===== src/rtl/pointwise_conv_mc_pkg.sv =====
// Shared defaults and fixed-point helpers for the multi-channel pointwise convolution.
package pointwise_pkg;

  localparam int DATA_W_DEF    = 16;
  localparam int FRAC_BITS_DEF = 8;
  localparam int CIN_DEF       = 4;

  // Wide enough that CIN full-scale products can never overflow.
  function automatic int acc_width(input int data_w, input int cin);
    return 2*data_w + ((cin > 1) ? $clog2(cin) : 0);
  endfunction

  function automatic logic signed [63:0] round_const(input int frac);
    return (frac > 0) ? (64'sd1 <<< (frac-1)) : 64'sd0;
  endfunction

  function automatic logic signed [63:0] sat_to_w(input logic signed [63:0] x, input int w);
    logic signed [63:0] hi, lo;
    hi = (64'sd1 <<< (w-1)) - 64'sd1;
    lo = -(64'sd1 <<< (w-1));
    if (x > hi) return hi;
    if (x < lo) return lo;
    return x;
  endfunction

endpackage


===== src/rtl/pointwise_conv_mc_if.sv =====
// Sample stream in, pixel stream out; the conv block is the slave side.
interface pointwise_conv_mc_if #(parameter int DATA_W = 16);
  logic                     pi_data_valid;
  logic signed [DATA_W-1:0] pi_data;
  logic                     po_data_valid;
  logic signed [DATA_W-1:0] po_data;
  logic                     frame_valid;

  modport slave  (input  pi_data_valid, pi_data,
                  output po_data_valid, po_data, frame_valid);
  modport master (output pi_data_valid, pi_data,
                  input  po_data_valid, po_data, frame_valid);
endinterface


===== src/rtl/pw_round_sat.sv =====
// S3/S4: bias add, round half-up, saturate, optional ReLU (macro PW_RELU_EN).
module pw_round_sat
  import pointwise_pkg::*;
#(
  parameter int ACC_W     = 34,
  parameter int DATA_W    = 16,
  parameter int FRAC_BITS = 8
) (
  input  logic                     sys_clk,
  input  logic                     sys_rst_n,
  input  logic                     clear,
  input  logic                     in_valid,
  input  logic                     in_frame,
  input  logic signed [ACC_W-1:0]  acc,
  input  logic signed [DATA_W-1:0] bias,
  output logic                     out_valid,
  output logic signed [DATA_W-1:0] out_data,
  output logic                     out_frame
);
  localparam int SUM_W = ACC_W + 1;

  logic signed [SUM_W-1:0]  sum_c, rnd_q;
  logic signed [63:0]       sat_c;
  logic signed [DATA_W-1:0] res_c;
  logic                     vld_q, frm_q;

  // Bias is aligned to the product's 2*FRAC_BITS scale before rounding away FRAC_BITS.
  always_comb begin
    sum_c = (SUM_W'(acc) + (SUM_W'(bias) <<< FRAC_BITS)
             + SUM_W'(round_const(FRAC_BITS))) >>> FRAC_BITS;
  end

  always_comb begin
    sat_c = sat_to_w(64'(rnd_q), DATA_W);
    res_c = DATA_W'(sat_c);
`ifdef PW_RELU_EN
    if (res_c < 0) res_c = '0;
`endif
  end

  always_ff @(posedge sys_clk or negedge sys_rst_n) begin
    if (!sys_rst_n) begin
      vld_q     <= 1'b0;
      frm_q     <= 1'b0;
      rnd_q     <= '0;
      out_valid <= 1'b0;
      out_frame <= 1'b0;
      out_data  <= '0;
    end else if (clear) begin
      vld_q     <= 1'b0;
      frm_q     <= 1'b0;
      out_valid <= 1'b0;
      out_frame <= 1'b0;
    end else begin
      vld_q     <= in_valid;
      frm_q     <= in_valid & in_frame;
      if (in_valid) rnd_q <= sum_c;
      out_valid <= vld_q;
      out_frame <= vld_q & frm_q;
      if (vld_q) out_data <= res_c;
    end
  end

endmodule


===== src/rtl/pointwise_conv_mc.sv =====
// Channel-serial 1x1 convolution: per-channel MAC across CIN samples, then round/saturate.
module pointwise_conv_mc
  import pointwise_pkg::*;
#(
  parameter int DATA_W    = DATA_W_DEF,
  parameter int CIN       = CIN_DEF,
  parameter int FRAC_BITS = FRAC_BITS_DEF,
  parameter int IMG_W     = 9
) (
  input  logic                     sys_clk,
  input  logic                     sys_rst_n,
  input  logic                     clear,
  input  logic [IMG_W-1:0]         image_size,
  input  logic [CIN*DATA_W-1:0]    weight,
  input  logic signed [DATA_W-1:0] bias,
  pointwise_conv_mc_if.slave       io
);
  localparam int ACC_W = acc_width(DATA_W, CIN);
  localparam int CH_W  = (CIN > 1) ? $clog2(CIN) : 1;
  localparam int PRD_W = 2*DATA_W;

  logic [CH_W-1:0]  ch;
  logic [IMG_W-1:0] col, row, size_q, size_eff;
  logic             frame_start, ch_last, col_last, row_last;

  // Size is taken live on the first sample of a frame, then held for the rest of it.
  always_comb begin
    frame_start = (ch == '0) && (col == '0) && (row == '0);
    size_eff    = frame_start ? image_size : size_q;
    ch_last     = (ch == CH_W'(CIN-1));
    col_last    = (col == size_eff - IMG_W'(1));
    row_last    = (row == size_eff - IMG_W'(1));
  end

  always_ff @(posedge sys_clk or negedge sys_rst_n) begin
    if (!sys_rst_n) begin
      ch     <= '0;
      col    <= '0;
      row    <= '0;
      size_q <= '0;
    end else if (clear) begin
      ch  <= '0;
      col <= '0;
      row <= '0;
    end else if (io.pi_data_valid) begin
      if (frame_start) size_q <= image_size;
      if (ch_last) begin
        ch <= '0;
        if (col_last) begin
          col <= '0;
          row <= row_last ? '0 : row + IMG_W'(1);
        end else begin
          col <= col + IMG_W'(1);
        end
      end else begin
        ch <= ch + CH_W'(1);
      end
    end
  end

  // vld_pipe[0]: S0 sample, [1]: S1 product, [2]: S2 pixel sum complete
  logic [2:0]               vld_pipe;
  logic signed [DATA_W-1:0] s0_data, w_sel;
  logic [CH_W-1:0]          s0_ch;
  logic                     s0_first, s0_last, s0_frame;
  logic signed [PRD_W-1:0]  s1_prod;
  logic                     s1_first, s1_last, s1_frame;
  logic signed [ACC_W-1:0]  acc;
  logic                     s2_frame;

  always_comb w_sel = weight[s0_ch*DATA_W +: DATA_W];

  always_ff @(posedge sys_clk or negedge sys_rst_n) begin
    if (!sys_rst_n) begin
      vld_pipe <= '0;
      s0_data  <= '0;
      s0_ch    <= '0;
      s0_first <= 1'b0;
      s0_last  <= 1'b0;
      s0_frame <= 1'b0;
      s1_prod  <= '0;
      s1_first <= 1'b0;
      s1_last  <= 1'b0;
      s1_frame <= 1'b0;
      acc      <= '0;
      s2_frame <= 1'b0;
    end else if (clear) begin
      vld_pipe <= '0;
      acc      <= '0;
      s2_frame <= 1'b0;
    end else begin
      vld_pipe <= {vld_pipe[1] & s1_last, vld_pipe[0], io.pi_data_valid};
      if (io.pi_data_valid) begin
        s0_data  <= io.pi_data;
        s0_ch    <= ch;
        s0_first <= (ch == '0);
        s0_last  <= ch_last;
        s0_frame <= ch_last & col_last & row_last;
      end
      if (vld_pipe[0]) begin
        s1_prod  <= s0_data * w_sel;
        s1_first <= s0_first;
        s1_last  <= s0_last;
        s1_frame <= s0_frame;
      end
      if (vld_pipe[1]) acc <= s1_first ? ACC_W'(s1_prod) : acc + ACC_W'(s1_prod);
      s2_frame <= vld_pipe[1] & s1_last & s1_frame;
    end
  end

  pw_round_sat #(
    .ACC_W     (ACC_W),
    .DATA_W    (DATA_W),
    .FRAC_BITS (FRAC_BITS)
  ) u_round_sat (
    .sys_clk   (sys_clk),
    .sys_rst_n (sys_rst_n),
    .clear     (clear),
    .in_valid  (vld_pipe[2]),
    .in_frame  (s2_frame),
    .acc       (acc),
    .bias      (bias),
    .out_valid (io.po_data_valid),
    .out_data  (io.po_data),
    .out_frame (io.frame_valid)
  );

endmodule


===== src/flat_wrapper.sv =====
// flat-port wrapper written by rule: the top's interface ports become plain ports
module pointwise_conv_mc_flat import pointwise_pkg::*;
#(
  parameter int DATA_W    = DATA_W_DEF,
  parameter int CIN       = CIN_DEF,
  parameter int FRAC_BITS = FRAC_BITS_DEF,
  parameter int IMG_W     = 9
)
  (sys_clk, sys_rst_n, clear, image_size, weight, bias, io_pi_data_valid, io_pi_data, io_po_data_valid, io_po_data, io_frame_valid);
  pointwise_conv_mc_if #(.DATA_W(DATA_W)) io_i ();
  input  logic sys_clk;
  input  logic sys_rst_n;
  input  logic clear;
  input  logic [IMG_W-1:0] image_size;
  input  logic [CIN*DATA_W-1:0] weight;
  input  logic signed [DATA_W-1:0] bias;
  input wire logic [$bits(io_i.pi_data_valid)-1:0] io_pi_data_valid;
  input wire logic [$bits(io_i.pi_data)-1:0] io_pi_data;
  output wire logic [$bits(io_i.po_data_valid)-1:0] io_po_data_valid;
  output wire logic [$bits(io_i.po_data)-1:0] io_po_data;
  output wire logic [$bits(io_i.frame_valid)-1:0] io_frame_valid;
  assign io_i.pi_data_valid = io_pi_data_valid;
  assign io_i.pi_data = io_pi_data;
  assign io_po_data_valid = io_i.po_data_valid;
  assign io_po_data = io_i.po_data;
  assign io_frame_valid = io_i.frame_valid;
  pointwise_conv_mc #(.DATA_W(DATA_W), .CIN(CIN), .FRAC_BITS(FRAC_BITS), .IMG_W(IMG_W)) u_core (.sys_clk(sys_clk), .sys_rst_n(sys_rst_n), .clear(clear), .image_size(image_size), .weight(weight), .bias(bias), .io(io_i));
endmodule

===== config.mk =====
export PLATFORM = asap7
export DESIGN_NAME = pointwise_conv_mc_flat
export DESIGN_NICKNAME = d
export VERILOG_FILES = /design/src/rtl/pointwise_conv_mc_pkg.sv /design/src/rtl/pointwise_conv_mc_if.sv /design/src/rtl/pw_round_sat.sv /design/src/rtl/pointwise_conv_mc.sv /design/src/flat_wrapper.sv
export SDC_FILE = /design/constraint.sdc
export NUM_CORES = 1
export LEC_CHECK = 0
export ABC_AREA = 0
export BUFFER_PORTS_ARGS = -buffer_cell BUFx2_ASAP7_75t_R
export CAP_MARGIN = 20
export CORE_ASPECT_RATIO = 2
export CORE_MARGIN = 1.5
export CORE_UTILIZATION = 65
export CORNER = TC
export CTS_CLUSTER_DIAMETER = 40
export CTS_CLUSTER_SIZE = 12
export DETAILED_ROUTE_END_ITERATION = 8
export PLACE_DENSITY = 0.94
export SLEW_MARGIN = 20
export SYNTH_ARGS = -nofsm -noshare
export SYNTH_HDL_FRONTEND = slang
export SYNTH_SLANG_ARGS = --single-unit

===== constraint.sdc =====
# times in ps, capacitances in fF
create_clock -name sys_clk -period 1770 [get_ports sys_clk]
set_clock_uncertainty 20 [all_clocks]
set_input_delay 354 -clock sys_clk [delete_from_list [all_inputs] [get_ports sys_clk]]
set_output_delay 354 -clock sys_clk [all_outputs]
set_load 0.5 [all_outputs]

==> results.ini, run 1 <==
[setup_path]
critPathLaunch = weight[34]
crit_path_end_kind = flop
crit_type = input pin to flop
slowest_delay_ps = 174
r2r_cells = 25
reg2reg_setup_slack_ps = 462
crit_required_ps = 1818
r2r_end = u_core.s1_prod[31]
reg2reg_from = u_core.s0_ch[1]
critPathSlowestCell = FAx1
start_kind = input pin
endpoint = u_core.s1_prod[31]
arrival_ps = 1460
critical_path_peak_fanout = 17

[floorplanning]
die_area_sq_um = 669
die_x_microns = 19.1
fp-row-count = 118
core_area_sq_um = 511
die_y_microns = 35.1
io_pins = 127
start_util_pct = 65.6

[clocking]
cts_sinks = 170
cts_setup_buffers = 0
cts_tree = built
hold_buffers = 0
cts_resized = 0
clock_latency_ps = 86
clockRootBuffer = BUFx8
cts_buffers = 17
cts_buffer_depth = 2
clk_pin_slew_ps = 13
h-tree-depth = 4

[yosys]
synth-async-reset-ratio_pct = 100
synth_top_flop_cell = DFFASRHQNx1
syn_area_per_cell_sq_um = 0.120
syn_area_sq_um = 335
ys_seq_elements = 170
synth_cell_types = 54
yosys_warnings = 1
yosysSeqAreaShare_pct = 19.2
synthCells = 2799

[grt]
grt_pass1_wl_mm = 11.4
grt_pass1_vias = 23800
grt_overflow = 0
grt_max_degree = 120
grt_util_all_layers_pct = 12.8

[routing]
drt_first_pass_iters = 4
wl_m3_mm = 4.30
wl_mm = 7.12
drtIter0Drc = 527
wl_m2_mm = 1.78
antenna_left = 0
m4WireLength_microns = 700
route.detailed.drc = 0
wl_per_cell_microns = 2.22
viasPerCell = 7.49
vias = 24000

[final_layout]
fin_nets = 3303
fillers = 2084
design_area_sq_um = 355
area_growth_pct = 5.88
regArea_sq_um = 64.4
layout-drive-gt1-share_pct = 29.6
multiInputGateArea_sq_um = 235
num_antenna_cells = 0

[sta]
finalWorstSetupSlack_ps = 358
period_minus_slack_ps = 1412
setup_viol = 0
tightest_slew_ps = 250
slew_headroom_pct = 22.0
slew_viol_final = 0
finalCritPeriodShare_pct = 79.8
rsz0062_at_grt = no
hold_viol = 0
timing.fmax_mhz = 708
tns_ps = 0

[outcome]
status = finished, final reports clean

[place]
gp_congestion = 0.582
hpwl_mm = 5.57
numPortBuffers = 126
place_area_sq_um = 347
dp_slack_ps = 318

[min_path]
hold_path.startpoint = u_core.s2_frame
min_path_type = flop to flop

[run]
maxCapViolCount = 0

==> per-layer routing <==
layer / part of all wire (%) / up-vias / GRT usage [%]
M5: 4.5 / 12 / 4.15
M2: 25 / 13300 / 22.0
M6: 0.13 / 10 / 0.0369
M1: - / 8476 / -
M4: 9.8 / 297 / 2.34
M7: 0.20 / - / 0.207
M3: 60 / 1905 / 32.3
==> state kept, by name (all words and copies together) (netlist names), 3 cells and up <==
name / count
u_core.acc: 34
u_core.col: 9
u_core.row: 9
u_core.s0_data: 16
u_core.s1_prod: 32
u_core.size_q: 9
u_core.u_round_sat.out_data: 16
u_core.u_round_sat.rnd_q: 27
u_core.vld_pipe: 3
==> synthesized netlist by cell type, types with 5 or more instances <==
cell	count	share of area, %
AOI22x1	17	0.74
OR5x1	11	0.38
NOR3x1	5	0.24
AND5x1	8	0.28
XOR2x2	120	5.7
AO32x1	18	0.63
OA21x2	114	3.5
NAND3x1	5	0.24
NAND2x1	145	3.8
BUFx2	151	3.3
MAJx2	85	3.3
AND3x1	75	2.0
DFFASRHQNx1	170	19
OR2x2	97	2.5
AO221x1	7	0.30
AOI211x1	7	0.37
BUFx3	6	0.16
NOR2x1	297	7.8
INVx1	519	6.8
AO211x2	6	0.42
AOI21x1	65	2.3
AND4x1	20	0.61
OR4x1	18	0.55
OA22x2	8	0.35
OA211x2	36	1.3
OR3x1	82	2.1
XNOR2x1	8	0.42
AND2x2	85	2.2
AO21x1	147	3.8
XNOR2x2	128	6.1
AO22x1	12	0.47
OAI21x1	40	1.4
FAx1	232	14
OAI22x1	13	0.57
==> stage by stage <==
stage / hold slack, ps / std cells / util (%)
final: 29.5 / 3210 / 69.5
after detailed placement: 35.5 / 3178 / 67.9
after global routing: 32.3 / 3210 / 69.5
after global placement: 34.6 / 3178 / 67.9
after floorplan: 32.9 / 2968 / -
after CTS: 29.1 / 3209 / 69.4
==> layout by cell type, fill, tap and decap left out, drive strengths merged, types with 17 or more instances in the layout <==
cell type and count:
OA211 36, AND3 80, NAND2 147, XOR2 123, INV 529, OR3 83
OA21 114, TIEHI 170, OR4 18, AND4 20, XNOR2 136, MAJ 85
AOI22 17, NOR2 298, OAI21 40, DFFASRHQN 170, AND2 89, AO21 150
AO32 18, AOI21 65, FA 232, BUF 159, OR2 97
==> logic make-up after synthesis <==
group                    Yosys count  synth area share [%]
flip-flops                       170                  19.2
XOR/XNOR                         259                  12.4
adder cells (fa/ha/maj)          317                  17.5
buffers and inverters            684                  10.6
other                              1                0.0130
AND/OR/NAND/NOR                  862                  23.3
AO/OA/AOI/OAI                    506                  16.9
==> area by class of cell <==
type	instances	area share [%]
Tap cell	236	1.94
Clock inverter	10	0.394
Sequential cell	170	18.2
Clock buffer	21	1.71
Inverter	521	6.45
Timing Repair Buffer	138	3.01
Multi-Input combinational cell	1944	66.2
Tie cell	170	2.10
==> critical path: cells and delay by family <==
family | cells | cell delay [ps]
adders and majority gates | 5 | 425
and+or+nand+nor | 8 | 262
xor gates and xnor gates | 3 | 146
AOI/OAI and AO/OA | 4 | 134
buffers and inverters | 5 | 120
==> worst min-delay path by stage <==
stage                                   endpoint  slack [ps]  cells after the start
floorplan           u_core.u_round_sat.out_frame          33                      1
global route            u_core.u_round_sat.frm_q          32                      1
global placement    u_core.u_round_sat.out_frame          35                      1
finish                  u_core.u_round_sat.frm_q          29                      1
CTS                     u_core.u_round_sat.frm_q          29                      1
detailed placement  u_core.u_round_sat.out_frame          35                      1
Power of run 1 is left out: the tool's default activity adds up to more than one toggle a clock period on the data nets, which glitch-free logic cannot reach.
==> run 2, diff against run 1 <==
- CORE_UTILIZATION: 65 -> 57
- PLACE_DENSITY: 0.94 -> 0.88
- clock period: 1770 -> 1180 ps (I/O delays scaled with it)
==> run 2 against run 1 <==
Against the previous run: sequential share of layout area decreased by 0.41 points; cell count rose by 3.1%; worst hold slack worse by 0.33 ps; clock-buffer cell count decreased by 1; largest cell class unchanged; critical path depth is 4 higher; setup slack worse by 330 ps; flip-flop and latch count is the same; global-route usage is 2.1 points lower.
==> results.ini, run 2 (synthesis results as in run 1) <==
[outcome]
status = finished, final reports clean

[routing]
drt_first_pass_iters = 4
route.detailed.drc = 0
wl_per_cell_microns = 1.99
drtIter0Drc = 459
viasPerCell = 7.00
antenna_left = 0
vias = 23200
wl_mm = 6.58

[clocking]
clk_pin_slew_ps = 13
clockRootBuffer = BUFx8
cts_tree = built
cts_buffers = 17
clock_latency_ps = 83
cts_sinks = 170
h-tree-depth = 4
cts_resized = 0
hold_buffers = 0
cts_buffer_depth = 2

[sta]
slew_headroom_pct = 22.6
period_minus_slack_ps = 1150
finalCritPeriodShare_pct = 97.4
setup_viol = 0
finalWorstSetupSlack_ps = 30.2
rsz0062_at_grt = no
hold_viol = 0
timing.fmax_mhz = 870
tightest_slew_ps = 248
slew_viol_final = 0

[final_layout]
multiInputGateArea_sq_um = 235
final_cell_mix = INVx1, NOR2x1, FAx1, DFFASRHQNx1, TIEHIx1
fin_nets = 3386
num_antenna_cells = 0
reg_top3 = u_core.acc x34, u_core.s1_prod x32, u_core.u_round_sat.rnd_q x27
largest_register_ff_count = 34
regArea_sq_um = 64.4
area_growth_pct = 8.30
fillers = 2730
regMostFlops = u_core.acc
final_common_cell = INVx1
layout-drive-gt1-share_pct = 31.6

[place]
numPortBuffers = 126
gp_congestion = 0.593
dp_slack_ps = -39.8
hpwl_mm = 5.54

[min_path]
min_to = u_core.u_round_sat.frm_q
hold_path_depth = 1
hold_path.startpoint = u_core.s2_frame
min_path_type = flop to flop

[floorplanning]
core_area_sq_um = 582
die_area_sq_um = 751
io_pins = 127
fp-row-count = 126
start_util_pct = 57.6
die_y_microns = 37.3
die_x_microns = 20.1

[run]
maxCapViolCount = 0

[setup_path]
arrival_ps = 1184
crit_required_ps = 1214
crit_path_end_kind = flop
start_kind = input pin
critPathSlowestCell = FAx1
reg2reg_setup_slack_ps = 54
slowest_delay_ps = 104
critical_path_peak_fanout = 7
r2r_cells = 28
reg2reg_from = u_core.s0_ch[0]
crit_type = input pin to flop
r2r_end = u_core.s1_prod[30]

[grt]
grt_overflow = 0
grt_util_all_layers_pct = 10.7
grt_max_degree = 124
grt_pass1_vias = 22900
grt_pass1_wl_mm = 10.7

run 2: cell count changes in the layout (fill, tap and decap cells not counted), moves of 2 or more:
cell	before	now
BUFx3	10	77
BUFx6f	1	18
INVx5	0	2
INVx4	7	5
INVx3	1	3
run 2: area by class of cell:
class                   instances  area share (%)
clock buffers                  20            1.62
clock inverters                11           0.345
inverters                     521            6.31
multi-input cells            1944            64.8
flip-flops and latches        170            17.8
well taps                     252            2.02
tie cells                     170            2.05
repair buffers                221            5.12
run 2: worst max path at each step:
stage | endpoint | slack (ps) | cells past startpoint | start
floorplan | u_core.s1_prod[30] | 2 | 27 | weight[2]
global placement | u_core.s1_prod[30] | -29 | 29 | weight[36]
detailed placement | u_core.s1_prod[30] | -40 | 29 | weight[36]
CTS | u_core.s1_prod[30] | 37 | 29 | weight[36]
global route | u_core.s1_prod[30] | 6 | 29 | weight[36]
finish | u_core.s1_prod[30] | 30 | 29 | weight[36]
run 2: worst max-delay path, delay by kind of cell:
family | cells | cell delay [ps]
buffers and inverters | 6 | 124
AO/OA/AOI/OAI | 8 | 223
adder cells (fa/ha/maj) | 8 | 390
XOR/XNOR | 2 | 80
AND/OR/NAND/NOR | 5 | 123
run 2: repair_timing:
action | 4_1_cts | 5_1_grt
hold endpoints to repair | 0 | 0
setup buffers | 0 | 1
endpoints found under the setup margin | 0 | 1
run 2: routing by layer:
layer | vias to the layer above | GRT usage (%) | wire (microns)
M1 | 8643 | - | -
M2 | 13100 | 18.1 | 1720
M3 | 1237 | 27.8 | 4080
M4 | 136 | 1.86 | 534
M5 | 2 | 2.91 | 228
M6 | 2 | 0.0994 | 6
M7 | - | 0.0807 | 5
run 2: stage by stage:
step	cells	utilization [%]	setup TNS [ps]	instance area, sq um	hold WS (ps)
6_report	3309	62.3	0	363	29.2
5_1_grt	3309	62.3	0	363	30.9
4_1_cts	3308	62.3	0	363	28.3
3_5_place_dp	3277	61.1	-39.8	356	33.9
3_3_place_gp	3277	61.1	-29.2	356	34.1
2_1_floorplan	2968	-	0	343	32.9
Power of run 2 is left out for the same reason.
==> run 3, diff against run 2 <==
- BUFFER_PORTS_ARGS: -buffer_cell BUFx2_ASAP7_75t_R -> unset
- CORE_ASPECT_RATIO: 2 -> 1.4
- CORE_UTILIZATION: 57 -> 59
- DONT_BUFFER_PORTS: unset -> 1
==> run 3 against run 2 <==
Against the previous run: first-iteration DRC count is 25% higher; design area down 3.5%; die area decreased by 3.9%; via count shrank 0.99%; sequential share of layout area is 0.64 points higher; cell count fell by 6.0%; maximum frequency grew 0.16%; critical endpoint unchanged.
==> results.ini, run 3 (synthesis results as in run 1) <==
[outcome]
status = finished, final reports clean

[place]
hpwl_mm = 5.28
gp_congestion = 0.581
numPortBuffers = 0

[sta]
timing.fmax_mhz = 871
rsz0062_at_grt = no
slew_headroom_pct = 28.9
tightest_slew_ps = 228
hold_viol = 0
setup_viol = 0
slew_viol_final = 0
tns_ps = 0
period_minus_slack_ps = 1148
finalCritPeriodShare_pct = 97.3

[clocking]
clock_latency_ps = 82
cts_buffer_depth = 2
cts_sinks = 170
clockRootBuffer = BUFx8
cts_resized = 0
h-tree-depth = 4
cts_setup_buffers = 0
cts_tree = built
cts_buffers = 17
clk_pin_slew_ps = 14
hold_buffers = 0

[grt]
grt_pass1_wl_mm = 10.6
grt_overflow = 0
grt_util_all_layers_pct = 11.0
grt_pass1_vias = 22400
grt_max_degree = 171

[final_layout]
layout-drive-gt1-share_pct = 28.0
num_antenna_cells = 0
largest_register_ff_count = 34
reg_top3 = u_core.acc x34, u_core.s1_prod x32, u_core.u_round_sat.rnd_q x27
final_common_cell = INVx1
regMostFlops = u_core.acc
fin_nets = 3232
final_cell_mix = INVx1, NOR2x1, FAx1, DFFASRHQNx1, TIEHIx1
area_growth_pct = 4.55

[setup_path]
crit_type = input pin to flop
arrival_ps = 1183
critPathLaunch = weight[33]
crit_path_end_kind = flop
endpoint = u_core.s1_prod[30]
critical_path_peak_fanout = 10
start_kind = input pin
crit_required_ps = 1215
r2r_end = u_core.s1_prod[30]
reg2reg_from = u_core.s0_ch[0]
reg2reg_setup_slack_ps = 40
r2r_cells = 28

[floorplanning]
core_area_sq_um = 564
start_util_pct = 59.4
die_area_sq_um = 722
die_y_microns = 31.2
io_pins = 127
fp-row-count = 104
die_x_microns = 23.1

[routing]
wl_per_cell_microns = 2.07
wl_mm = 6.45
wl_m2_mm = 1.87
drt_first_pass_iters = 4
drtIter0Drc = 576
m4WireLength_microns = 697
antenna_left = 0
viasPerCell = 7.37
route.detailed.drc = 0
vias = 22900
wl_m3_mm = 3.68

[run]
maxCapViolCount = 0

[min_path]
min_path_type = flop to flop

-- run 3: cell types whose count changed in the layout (fill, tap and decap cells not counted) --
| cell | change |
|---|---|
| BUFx10 | -1 |
| BUFx2 | -124 |
| BUFx24 | +1 |
| BUFx3 | -23 |
| BUFx5 | -1 |
| BUFx6f | -6 |
| BUFx8 | -1 |
| CKINVDCx6p67 | +1 |
| CKINVDCx8 | +1 |
-- run 3: routing by layer --
| metal | GRT usage, % | vias up | share of wire [%] |
|---|---|---|---|
| M7 | 0 | - | 0 |
| M6 | 0 | 0 | 0 |
| M5 | 2.71 | 0 | 3.0 |
| M4 | 2.29 | 137 | 11 |
| M3 | 26.0 | 1503 | 57 |
| M2 | 21.8 | 13000 | 29 |
| M1 | - | 8339 | - |
-- run 3: cell type report --
type | instances | area, sq um
multi-input combinational | 1944 | 235
clock inverter | 13 | 1.92
inverter | 521 | 22.9
tap | 208 | 6.07
clock buffer | 19 | 5.58
sequential | 170 | 64.4
timing repair buffer | 67 | 6.91
fill | 2445 | 214
tie | 170 | 7.44
-- run 3: critical path, cell delays in order --
cell	delay (ps)
NAND2x1	5
OA211x2	38
OR2x2	45
BUFx3	33
NOR2x1	16
FAx1	55
INVx1	19
FAx1	41
INVx1	18
FAx1	65
BUFx3	33
NOR2x1	16
FAx1	44
INVx1	21
FAx1	104
NAND2x1	45
AND3x1	35
AO31x2	25
AO21x1	29
AO221x1	36
NAND2x1	15
MAJx2	31
MAJx2	31
MAJx2	34
MAJx2	31
OA31x2	25
XOR2x2	33
AO21x1	18
-- run 3: worst min-delay path by stage --
stage | from | endpoint | slack [ps] | cells after the start
2_1_floorplan | u_core.u_round_sat.frm_q | u_core.u_round_sat.out_frame | 33 | 1
4_1_cts | u_core.u_round_sat.frm_q | u_core.u_round_sat.out_frame | 35 | 1
5_1_grt | u_core.u_round_sat.frm_q | u_core.u_round_sat.out_frame | 36 | 1
3_5_place_dp | u_core.s2_frame | u_core.u_round_sat.frm_q | 36 | 1
6_report | u_core.u_round_sat.frm_q | u_core.u_round_sat.out_frame | 33 | 1
3_3_place_gp | u_core.s2_frame | u_core.u_round_sat.frm_q | 34 | 1
-- run 3: metrics by stage --
| step | setup WS, ps | utilization, % | hold slack, ps | std cells | instance area (sq um) |
|---|---|---|---|---|---|
| 2_1_floorplan | 1.55 | - | 32.9 | 2968 | 343 |
| 3_3_place_gp | -27.2 | 60.7 | 34.5 | 3079 | 342 |
| 3_5_place_dp | -40.5 | 60.7 | 35.6 | 3079 | 342 |
| 4_1_cts | 40.7 | 62.0 | 34.7 | 3111 | 350 |
| 5_1_grt | 0.643 | 62.1 | 36.2 | 3112 | 350 |
| 6_report | 32.1 | 62.1 | 33.1 | 3112 | 350 |
Power of run 3 is left out for the same reason.
